<file path="src/rtl/roulette_round_ctrl.sv">
// Roulette round sequencer: press edge detect, spin window, evaluation and balance/payout.
// Optional `ROULETTE_GREEN_ZERO_EN: a latched 0 loses in both game modes.
//
// state | meaning
// READY | idle, waiting for a fresh spin press
// SPIN  | sampling rand_in for SPIN_CYCLES cycles
// EVAL  | one cycle: score the latched number, apply payout
// WIN   | balance reached BAL_WIN, absorbing until reset
// LOSE  | balance reached 0, absorbing until reset
module roulette_round_ctrl #(
    parameter int SPIN_CYCLES = 16,
    parameter int BAL_W       = 5,
    parameter int BAL_INIT    = 10,
    parameter int BAL_WIN     = 20
) (
    input  logic             clock,
    input  logic             reset_n,
    input  logic             spin_btn,
    input  logic             mode,
    input  logic [4:0]       guess,
    input  logic [4:0]       rand_in,
    output logic [4:0]       rand_latched,
    output logic [BAL_W-1:0] balance,
    output logic [2:0]       state_out,
    output logic             busy,
    output logic             result_valid,
    output logic             last_win,
    output logic             win_led,
    output logic             lose_led
);

    localparam logic [2:0] S_READY = 3'd0;
    localparam logic [2:0] S_SPIN  = 3'd1;
    localparam logic [2:0] S_EVAL  = 3'd2;
    localparam logic [2:0] S_WIN   = 3'd3;
    localparam logic [2:0] S_LOSE  = 3'd4;

    localparam logic [7:0]       CNT_LOAD  = 8'(SPIN_CYCLES - 1);
    localparam logic [BAL_W-1:0] BAL_RST   = BAL_W'(BAL_INIT);
    localparam logic [BAL_W-1:0] BAL_GOAL  = BAL_W'(BAL_WIN);
    localparam logic [BAL_W-1:0] PAY_EVEN  = BAL_W'(2);
    localparam logic [BAL_W-1:0] PAY_EXACT = BAL_W'(5);
    localparam logic [BAL_W-1:0] BAL_ONE   = BAL_W'(1);

    logic [2:0]       state;
    logic [7:0]       cnt;
    logic             btn_q;
    logic             press;
    logic             match;
    logic             win;
    logic [BAL_W-1:0] payout;
    logic [BAL_W-1:0] bal_next;

    always_comb begin
        press = btn_q && !spin_btn;
        if (mode)
            match = (rand_latched == guess);
        else
            match = (rand_latched[0] == ~guess[0]);
`ifdef ROULETTE_GREEN_ZERO_EN
        win = match && (rand_latched != 5'd0);
`else
        win = match;
`endif
        payout   = mode ? PAY_EXACT : PAY_EVEN;
        bal_next = win ? (balance + payout) : (balance - BAL_ONE);
    end

    always_ff @(posedge clock) begin
        if (!reset_n) begin
            state        <= S_READY;
            balance      <= BAL_RST;
            rand_latched <= 5'd0;
            cnt          <= 8'd0;
            result_valid <= 1'b0;
            last_win     <= 1'b0;
            btn_q        <= 1'b1;
        end else begin
            btn_q        <= spin_btn;
            result_valid <= 1'b0;
            case (state)
                S_READY: begin
                    if (press) begin
                        state <= S_SPIN;
                        cnt   <= CNT_LOAD;
                    end
                end
                S_SPIN: begin
                    // the value captured on the terminal-count cycle is the final draw
                    rand_latched <= rand_in;
                    if (cnt == 8'd0)
                        state <= S_EVAL;
                    else
                        cnt <= cnt - 8'd1;
                end
                S_EVAL: begin
                    balance      <= bal_next;
                    last_win     <= win;
                    result_valid <= 1'b1;
                    if (bal_next >= BAL_GOAL)
                        state <= S_WIN;
                    else if (bal_next == '0)
                        state <= S_LOSE;
                    else
                        state <= S_READY;
                end
                default: state <= state;
            endcase
        end
    end

    assign state_out = state;
    assign busy      = (state == S_SPIN) || (state == S_EVAL);
    assign win_led   = (state == S_WIN);
    assign lose_led  = (state == S_LOSE);

endmodule
</file>
<file path="config.mk">
export PLATFORM = asap7
export DESIGN_NAME = roulette_round_ctrl
export DESIGN_NICKNAME = d
export VERILOG_FILES = /design/src/rtl/roulette_round_ctrl.sv
export SDC_FILE = /design/constraint.sdc
export NUM_CORES = 1
export LEC_CHECK = 0
export ABC_CLOCK_PERIOD_IN_PS = 930
export BUFFER_PORTS_ARGS = -buffer_cell BUFx2_ASAP7_75t_R
export CAP_MARGIN = 40
export CORE_MARGIN = 0.75
export CORE_UTILIZATION = 59
export CORNER = TC
export DETAILED_ROUTE_END_ITERATION = 10
export PLACE_DENSITY = 0.86
export SLEW_MARGIN = 10
export SYNTH_ARGS = -nofsm -noshare
export SYNTH_HDL_FRONTEND = slang
export SYNTH_SLANG_ARGS = --single-unit
</file>
<file path="constraint.sdc">
# times in ps, capacitances in fF
create_clock -name clock -period 930 [get_ports clock]
set_input_delay 0 -clock clock [delete_from_list [all_inputs] [get_ports clock]]
set_output_delay 0 -clock clock [all_outputs]
set_load 0.5 [all_outputs]
</file>
==> flow_summary.toml, run 1 <==
[global_routing]
gr-total-overflow = 0
track_usage_pct = 9.28
grt_pass1_vias = 1481
grt_max_degree = 23
grt_first_pass_wirelength_um = 623

[logic_synthesis]
synth_seq_cells = 24
netlist_instances = 162
syn_nets = 177
ys_types = 33
synth_ff_type = "DFFHQNx1"
synth_area_leader_cell = "DFFHQNx1"
synth_top_area_share_pct = 34.4
avgSynthCellArea_um2 = 0.126
synth_area_leaders = "DFFHQNx1, OA211x2, AO21x1, NAND2x1, INVx1"
ys.warnings.count = 1
ys_async_sr_fraction_pct = 0
ys_seq_area_share_pct = 34.4
syn_area_um2 = 20.3

[floorplanning]
die_y_um = 7.37
core_um2 = 33.1
dieArea_um2 = 54.3
fp-row-count = 21
dieWidth_um = 7.37
start_util_pct = 61.5
ioPinCount = 32

[clock_network]
clock_path_buffers = 2
cts_setup_buffers = 0
cts_tree = "built"
cts_hold_buf = 11
cts.sinks = 24
ctsHtreeMaxLevel = 1
root_buffer = "BUFx2"
clk_pin_slew_ps = 41
clk_latency_ps = 50
cts_buffers = 3
ctsResizeCount = 0

[power]
peakVddDrop_mv = 4.03
pwr-share-clk_pct = 8.9
p_sw_share_pct = 39.1
power.total_uw = 163
p_int_uw = 99.2
power_switching_uw = 63.7
p_leak_nw = 20.9
p_seq_share_pct = 34.6
p_comb_share_pct = 56.5
p_per_area_nw_per_um2 = 6650

[setup_path]
worstPathRequired_ps = 969
crit_type = "flip-flop to flip-flop"
worst_r2r_path_depth = 11
r2r_end = "state_out[2]$_SDFFE_PN0P_"
worstSetupStartpointType = "flip-flop"
endpoint_kind = "flip-flop"
slowest_stage = "DFFHQNx1"
critPathBufInv = 0
crit_path_frequent_cell = "NAND2x1"
path_delay_family = "simple AND/OR/NAND/NOR gates"
crit_fanout = 4
cp_slowest_stage_delay_ps = 67
cp_data_arrival_time_ps = 450
r2r-start = "rand_latched[0]$_SDFFE_PN0P_"
rrSetupSlack_ps = 519
crit_chain = "XOR2x1, AND4x2, NAND2x1, FAx1, NAND2x1, OA31x2, OA211x2, AO22x2, XNOR2x1, OR5x1, OAI21x1"

[status]
status = "completed"

[place]
dp_hpwl_um = 270
portBuffers = 31
place_congestion = 0.502
place_area_um2 = 23.4
post-place-ws_ps = 523
dp.cells = 229

[layout]
nets = 218
final_common_cell = "BUFx2"
fillers = 188
syn2layout_area_growth_pct = 20.5
fin_util_pct = 74.1
final_area_um2 = 24.5
layout-drive-gt1-share_pct = 47.0
final_cell_mix = "BUFx2, DFFHQNx1, INVx1"
fin_cells = 244
n_antenna_cell = 0

[routing]
routed-via-count = 1532
wl_m4_um = 37
wire_per_inst_um = 1.49
routed-wl-m3_um = 170
wl_um = 363
drt_iter0_drc = 37
wl_m2_um = 142
firstDrtPassIters = 2
drc = 0
vias_per_cell = 6.28
ant_nets = 0
dr.max_layer_used = "M5"

[job]
drv_cap = 0

[timing]
max_freq_mhz = 2430
tns_ps = 0
rsz0062_at_grt = "no"
setup-violations-final = 0
finalMaxSlewViolations = 0
holdWs_ps = 3.71
finalClockSkew_ps = 4.40
fin_crit_sh_pct = 44.2
max_slew.worst_pin.slew_ps = 106
relSlewSlack_pct = 66.8
fin_crit_ps = 411
fin_ws_ps = 519
final_hold_viol_count = 0

[min_path]
hold_end = "balance[4]$_SDFFE_PN0P_"
whs_path_depth = 3
hp-class = "input port to flip-flop"
hp-start = "reset_n"
[sequential cells by signal, summed over array words and instances (netlist names)]
signal	cells
cnt	8
result_valid	1
btn_q	1
state_out	3
rand_latched	5
last_win	1
balance	5
[synthesized netlist by cell type (3+ instances only)]
cell type and count:
DFFHQNx1 24, INVx1 21, OA211x2 14, AO21x1 12, NAND2x1 12, AND3x1 8
OR2x2 7, OR3x1 7, OA21x2 6, AND2x2 5, BUFx2 5, NOR2x1 5
AOI21x1 4, OAI21x1 4, XNOR2x2 4, INVx2 3
[worst min-delay path, stage by stage]
cell and delay (ps):
BUFx2 15, BUFx2 35, AND3x1 24
[routing by layer]
metal | vias up | track usage [%]
M5 | 0 | 3.46
M3 | 94 | 18.1
M4 | 10 | 3.05
M7 | - | 0
M6 | 0 | 0
M1 | 623 | -
M2 | 805 | 20.9
[layout make-up]
type                            instances  area [um^2]  share of cell area (%)
Sequential cell                        24         7.00                    28.6
Timing Repair Buffer                   42         3.06                    12.5
Inverter                               24         1.09                    4.46
Tap cell                               42         1.22                    5.00
Multi-Input combinational cell        108         11.8                    48.1
Clock buffer                            4        0.335                    1.37
[worst max-delay path by stage]
stage,cells after the start,start,to,slack (ps)
final,11,rand_latched[0]$_SDFFE_PN0P_,state_out[2]$_SDFFE_PN0P_,519
after global routing,11,rand_latched[0]$_SDFFE_PN0P_,state_out[2]$_SDFFE_PN0P_,503
after CTS,11,rand_latched[0]$_SDFFE_PN0P_,state_out[2]$_SDFFE_PN0P_,519
after detailed placement,11,rand_latched[0]$_SDFFE_PN0P_,state_out[2]$_SDFFE_PN0P_,523
after global placement,11,rand_latched[0]$_SDFFE_PN0P_,state_out[2]$_SDFFE_PN0P_,528
after floorplan,11,rand_latched[0]$_SDFFE_PN0P_,state_out[2]$_SDFFE_PN0P_,534
[power groups by stage]
stage | logic (mW) | clock network [mW] | registers [mW]
floorplan | 0.0796 | 0 | 0.0558
global placement | 0.0895 | 0 | 0.0576
detailed placement | 0.0910 | 0 | 0.0579
CTS | 0.0921 | 0.0148 | 0.0563
global route | 0.0969 | 0.0155 | 0.0571
finish | 0.0920 | 0.0146 | 0.0563
[cells by family (layout without fill, tap and decap cells)]
logic type | Yosys count | count (layout) | synth area share [%]
compound gates | 47 | 47 | 25.8
fa+ha+maj | 1 | 1 | 1.00
simple gates | 51 | 51 | 23.9
buf+inv | 30 | 70 | 7.60
flops | 24 | 24 | 34.4
xor+xnor | 9 | 9 | 7.31
Power figures use the tool's default switching activity.
==> run 2, diff against run 1 <==
- ABC_CLOCK_PERIOD_IN_PS: 930 -> 385
- CORE_UTILIZATION: 59 -> 55
- PLACE_DENSITY: 0.86 -> 0.81
- clock period: 930 -> 385 ps (I/O delays scaled with it)
==> flow_summary.toml, run 2 (synthesis gave the netlist of run 1 again) <==
[status]
status = "complete, but fails checks"
violations = "setup timing"

[global_routing]
grt_max_degree = 23
grt_pass1_vias = 1545
grt_first_pass_wirelength_um = 648
track_usage_pct = 8.63
gr-total-overflow = 0

[power]
p_comb_share_pct = 58.7
peakVddDrop_mv = 4.18
p_int_uw = 244
p_sw_share_pct = 38.9
pwr-share-clk_pct = 7.3
p_per_area_nw_per_um2 = 15800
power_switching_uw = 155
power.total_uw = 399
p_seq_share_pct = 34.0
p_leak_nw = 22.2

[routing]
wl_um = 383
wl_m2_um = 142
vias_per_cell = 6.13
wire_per_inst_um = 1.51
ant_nets = 0
routed-via-count = 1552
routed-wl-m3_um = 193
drc = 0
firstDrtPassIters = 2
wl_m4_um = 38
drt_iter0_drc = 47

[layout]
final_cell_mix = "BUFx2, DFFHQNx1, INVx1"
n_antenna_cell = 0
layout-drive-gt1-share_pct = 49.3
syn2layout_area_growth_pct = 24.2
fillers = 190
final_common_cell = "BUFx2"
multiInputGateArea_um2 = 11.9
nets = 226
fin_cells = 253
register_area_um2 = 7.00
largest_reg_flops = 8
final_area_um2 = 25.3
top_regs = "cnt (8), balance (5), rand_latched (5)"
top_register = "cnt"

[floorplanning]
dieArea_um2 = 57.5
core_um2 = 35.9
die_y_um = 7.58
fp-row-count = 22
dieWidth_um = 7.58
start_util_pct = 56.6
ioPinCount = 32

[setup_path]
endpoint_kind = "flip-flop"
r2r-start = "rand_latched[4]$_SDFFE_PN0P_"
crit_fanout = 3
cp_data_arrival_time_ps = 422
crit_type = "flip-flop to flip-flop"
critPathLaunch = "rand_latched[4]$_SDFFE_PN0P_"
worstPathRequired_ps = 419
worstSetupStartpointType = "flip-flop"

[timing]
fin_crit_sh_pct = 101
relSlewSlack_pct = 67.1
max_slew.worst_pin.slew_ps = 105
fin_ws_ps = -3.50
finalMaxSlewViolations = 0
setup-violations-final = 1
max_freq_mhz = 2570
rsz0062_at_grt = "yes"
finalClockSkew_ps = 4.18
tns_ps = -3.50
holdWs_ps = 9.16
fin_crit_ps = 389
final_hold_viol_count = 0

[clock_network]
cts.sinks = 24
clk_latency_ps = 48
root_buffer = "BUFx2"
clock_path_buffers = 2
cts_tree = "built"
clk_pin_slew_ps = 39
cts_buffers = 3
ctsHtreeMaxLevel = 1

[place]
place_area_um2 = 23.9
dp.cells = 236
place_congestion = 0.500
dp_hpwl_um = 289
portBuffers = 31

[job]
drv_cap = 0

[min_path]
hp-start = "reset_n"
hp-class = "input port to flip-flop"
[run 2: changes by cell type in the layout (fill, tap and decap cells not counted)]
| cell | delta |
|---|---|
| NAND2x1 | -1 |
| AND2x2 | -1 |
| BUFx3 | +8 |
| AND2x4 | +1 |
| NAND2x2 | +1 |
| BUFx4f | -1 |
[run 2: final timing paths]
| check | end | slack, ps | depth (start not counted) |
|---|---|---|---|
| setup / recovery | state_out[2]$_SDFFE_PN0P_ | -4 | 11 |
| hold / removal | balance[4]$_SDFFE_PN0P_ | 9 | 3 |
| setup reg to reg | state_out[2]$_SDFFE_PN0P_ | -4 | 11 |
| hold reg to reg | state_out[2]$_SDFFE_PN0P_ | 63 | 1 |
[run 2: area by class of cell]
cell class / count / share of cell area, %
multi-input cells: 108 / 47.1
flip-flops and latches: 24 / 27.7
repair buffers: 50 / 14.9
well taps: 44 / 5.08
inverters: 24 / 4.33
clock buffers: 3 / 0.866
[run 2: worst max-delay path: stages, from the launching register on]
cell and delay (ps):
DFFHQNx1 63, XOR2x2 37, AND4x2 40, NAND2x2 14, FAx1 31, NAND2x1 14, OA31x2 31, OA211x2 36
AO22x2 30, XNOR2x1 22, OR5x1 46, OAI21x1 10
[run 2: per-layer routing]
metal  up-vias  share of wire [%]  track usage, %
M2         818                 37            17.9
M5           0                2.3            2.30
M1         639                  -               -
M4          14                9.9            3.26
M6           0                  0               0
M7           -                  0               0
M3          81                 50            18.3
[run 2: timing repair]
item | in CTS | in global routing
resized for setup | 0 | 1
endpoints found under the setup margin | 2 | 4
setup buffers | 1 | 2
pin swaps | 1 | 2
endpoints found under the hold margin | 11 | 3
hold buffers | 8 | 3
[run 2: power groups by stage]
| stage | clock [mW] | combinational [mW] | sequential (mW) |
|---|---|---|---|
| final | 0.0292 | 0.234 | 0.136 |
| after global routing | 0.0317 | 0.247 | 0.138 |
| after CTS | 0.0298 | 0.233 | 0.136 |
| after detailed placement | 0 | 0.229 | 0.139 |
| after global placement | 0 | 0.225 | 0.139 |
| after floorplan | 0 | 0.193 | 0.135 |
[run 2: metrics by stage]
step	worst slack (ps)	utilization [%]
floorplan	-10.2	-
global placement	6.82	66.6
detailed placement	0.0608	66.6
CTS	-5.32	69.1
global route	-17.2	70.3
finish	-3.50	70.3
==> run 3, diff against run 2 <==
- RECOVER_POWER: not set -> 50
==> flow_summary.toml, run 3 (synthesis gave the netlist of run 1 again) <==
[place]
place_congestion = 0.500
place_area_um2 = 23.9
portBuffers = 31
dp_hpwl_um = 289
post-place-ws_ps = 0.0608

[global_routing]
gr-total-overflow = 0
grt_pass1_vias = 1545
track_usage_pct = 8.63
grt_max_degree = 23
grt_first_pass_wirelength_um = 648

[routing]
firstDrtPassIters = 2
drt_iter0_drc = 47
ant_nets = 0
drc = 0
wire_per_inst_um = 1.51
wl_um = 383
vias_per_cell = 6.13
routed-via-count = 1552

[timing]
final_hold_viol_count = 0
rsz0062_at_grt = "yes"
max_slew.worst_pin.slew_ps = 105
fin_ws_ps = -3.50
relSlewSlack_pct = 67.1
finalMaxSlewViolations = 0
max_freq_mhz = 2570
fin_crit_ps = 389
fin_crit_sh_pct = 101
setup-violations-final = 1
holdWs_ps = 9.16
finalClockSkew_ps = 4.18

[setup_path]
crit_chain = "XOR2x2, AND4x2, NAND2x2, FAx1, NAND2x1, OA31x2, OA211x2, AO22x2, XNOR2x1, OR5x1, OAI21x1"
slowest_stage = "DFFHQNx1"
endpoint_kind = "flip-flop"
r2r-start = "rand_latched[4]$_SDFFE_PN0P_"
path_delay_family = "simple AND/OR/NAND/NOR gates"
cp_slowest_stage_delay_ps = 63
crit_fanout = 3
rrSetupSlack_ps = -4
crit_type = "flip-flop to flip-flop"
worstSetupStartpointType = "flip-flop"
worst_r2r_path_depth = 11
critPathBufInv = 0
r2r_end = "state_out[2]$_SDFFE_PN0P_"
worstPathRequired_ps = 419
cp_data_arrival_time_ps = 422

[layout]
final_area_um2 = 25.2
n_antenna_cell = 0
fin_util_pct = 70.2
top_regs = "cnt (8), balance (5), rand_latched (5)"
top_register = "cnt"
nets = 226
syn2layout_area_growth_pct = 23.9
final_cell_mix = "BUFx2, DFFHQNx1, INVx1"
layout-drive-gt1-share_pct = 48.3
final_common_cell = "BUFx2"
largest_reg_flops = 8

[floorplanning]
core_um2 = 35.9
dieWidth_um = 7.58
die_y_um = 7.58
dieArea_um2 = 57.5
start_util_pct = 56.6
ioPinCount = 32
fp-row-count = 22

[power]
p_leak_nw = 22.1
power.total_uw = 398
p_per_area_nw_per_um2 = 15800
peakVddDrop_mv = 4.15

[min_path]
whs_path_depth = 3
hp-start = "reset_n"
hp-class = "input port to flip-flop"
hold_end = "balance[4]$_SDFFE_PN0P_"

[status]
status = "complete, but fails checks"
violations = "setup timing"

[clock_network]
ctsHtreeMaxLevel = 1
cts.sinks = 24
clock_path_buffers = 2
root_buffer = "BUFx2"
clk_latency_ps = 48
cts_tree = "built"
cts_buffers = 3
clk_pin_slew_ps = 39

[job]
drv_cap = 0
## run 3: changes by cell type in the layout (fill, tap and decap cells not counted)
cell	previous run	this run
INVx1	21	23
BUFx3	8	6
BUFx2	45	47
INVx2	3	1
## run 3: worst max-delay path by stage
stage	start	end	slack [ps]	depth (start not counted)
2_1_floorplan	rand_latched[0]$_SDFFE_PN0P_	state_out[2]$_SDFFE_PN0P_	-10	11
3_3_place_gp	rand_latched[3]$_SDFFE_PN0P_	state_out[2]$_SDFFE_PN0P_	7	11
3_5_place_dp	rand_latched[3]$_SDFFE_PN0P_	state_out[2]$_SDFFE_PN0P_	0.06	11
4_1_cts	rand_latched[4]$_SDFFE_PN0P_	state_out[2]$_SDFFE_PN0P_	-5	11
5_1_grt	rand_latched[4]$_SDFFE_PN0P_	state_out[2]$_SDFFE_PN0P_	-17	11
6_report	rand_latched[4]$_SDFFE_PN0P_	state_out[2]$_SDFFE_PN0P_	-4	11
## run 3: cell type report
type	instances	area [um^2]
tap	44	1.28
clock buffer	3	0.219
sequential	24	7.00
multi-input combinational	108	11.9
fill	189	10.7
inverter	24	1.06
timing repair buffer	50	3.73
## run 3: where the power goes
part	switching [mW]	internal, mW	total (mW)
Sequential	0.0232	0.112	0.135
Clock	0.0210	0.00819	0.0292
Combinational	0.111	0.123	0.233
Total	0.155	0.243	0.398
## run 3: layer usage
| metal | global-route usage [%] | wire, um | vias up |
|---|---|---|---|
| M1 | - | - | 639 |
| M2 | 17.9 | 142 | 818 |
| M3 | 18.3 | 193 | 81 |
| M4 | 3.26 | 38 | 14 |
| M5 | 2.30 | 9 | 0 |
| M6 | 0 | 0 | 0 |
| M7 | 0 | 0 | - |
## run 3: worst min-delay path: stages
cell and delay (ps):
BUFx2 15, BUFx2 37, AND3x1 25
## run 3: per-stage QoR
step,setup TNS [ps],std cells
global route,-32.4,253
global placement,0,236
finish,-3.50,253
detailed placement,0,236
floorplan,-14.8,162
CTS,-5.32,248
## run 3: what timing repair did
action,in CTS,in global routing
hold buffers,8,3
endpoints found under the setup margin,2,4
setup buffers,1,2
resized for setup,0,1
pin swaps,1,2
endpoints found under the hold margin,11,3
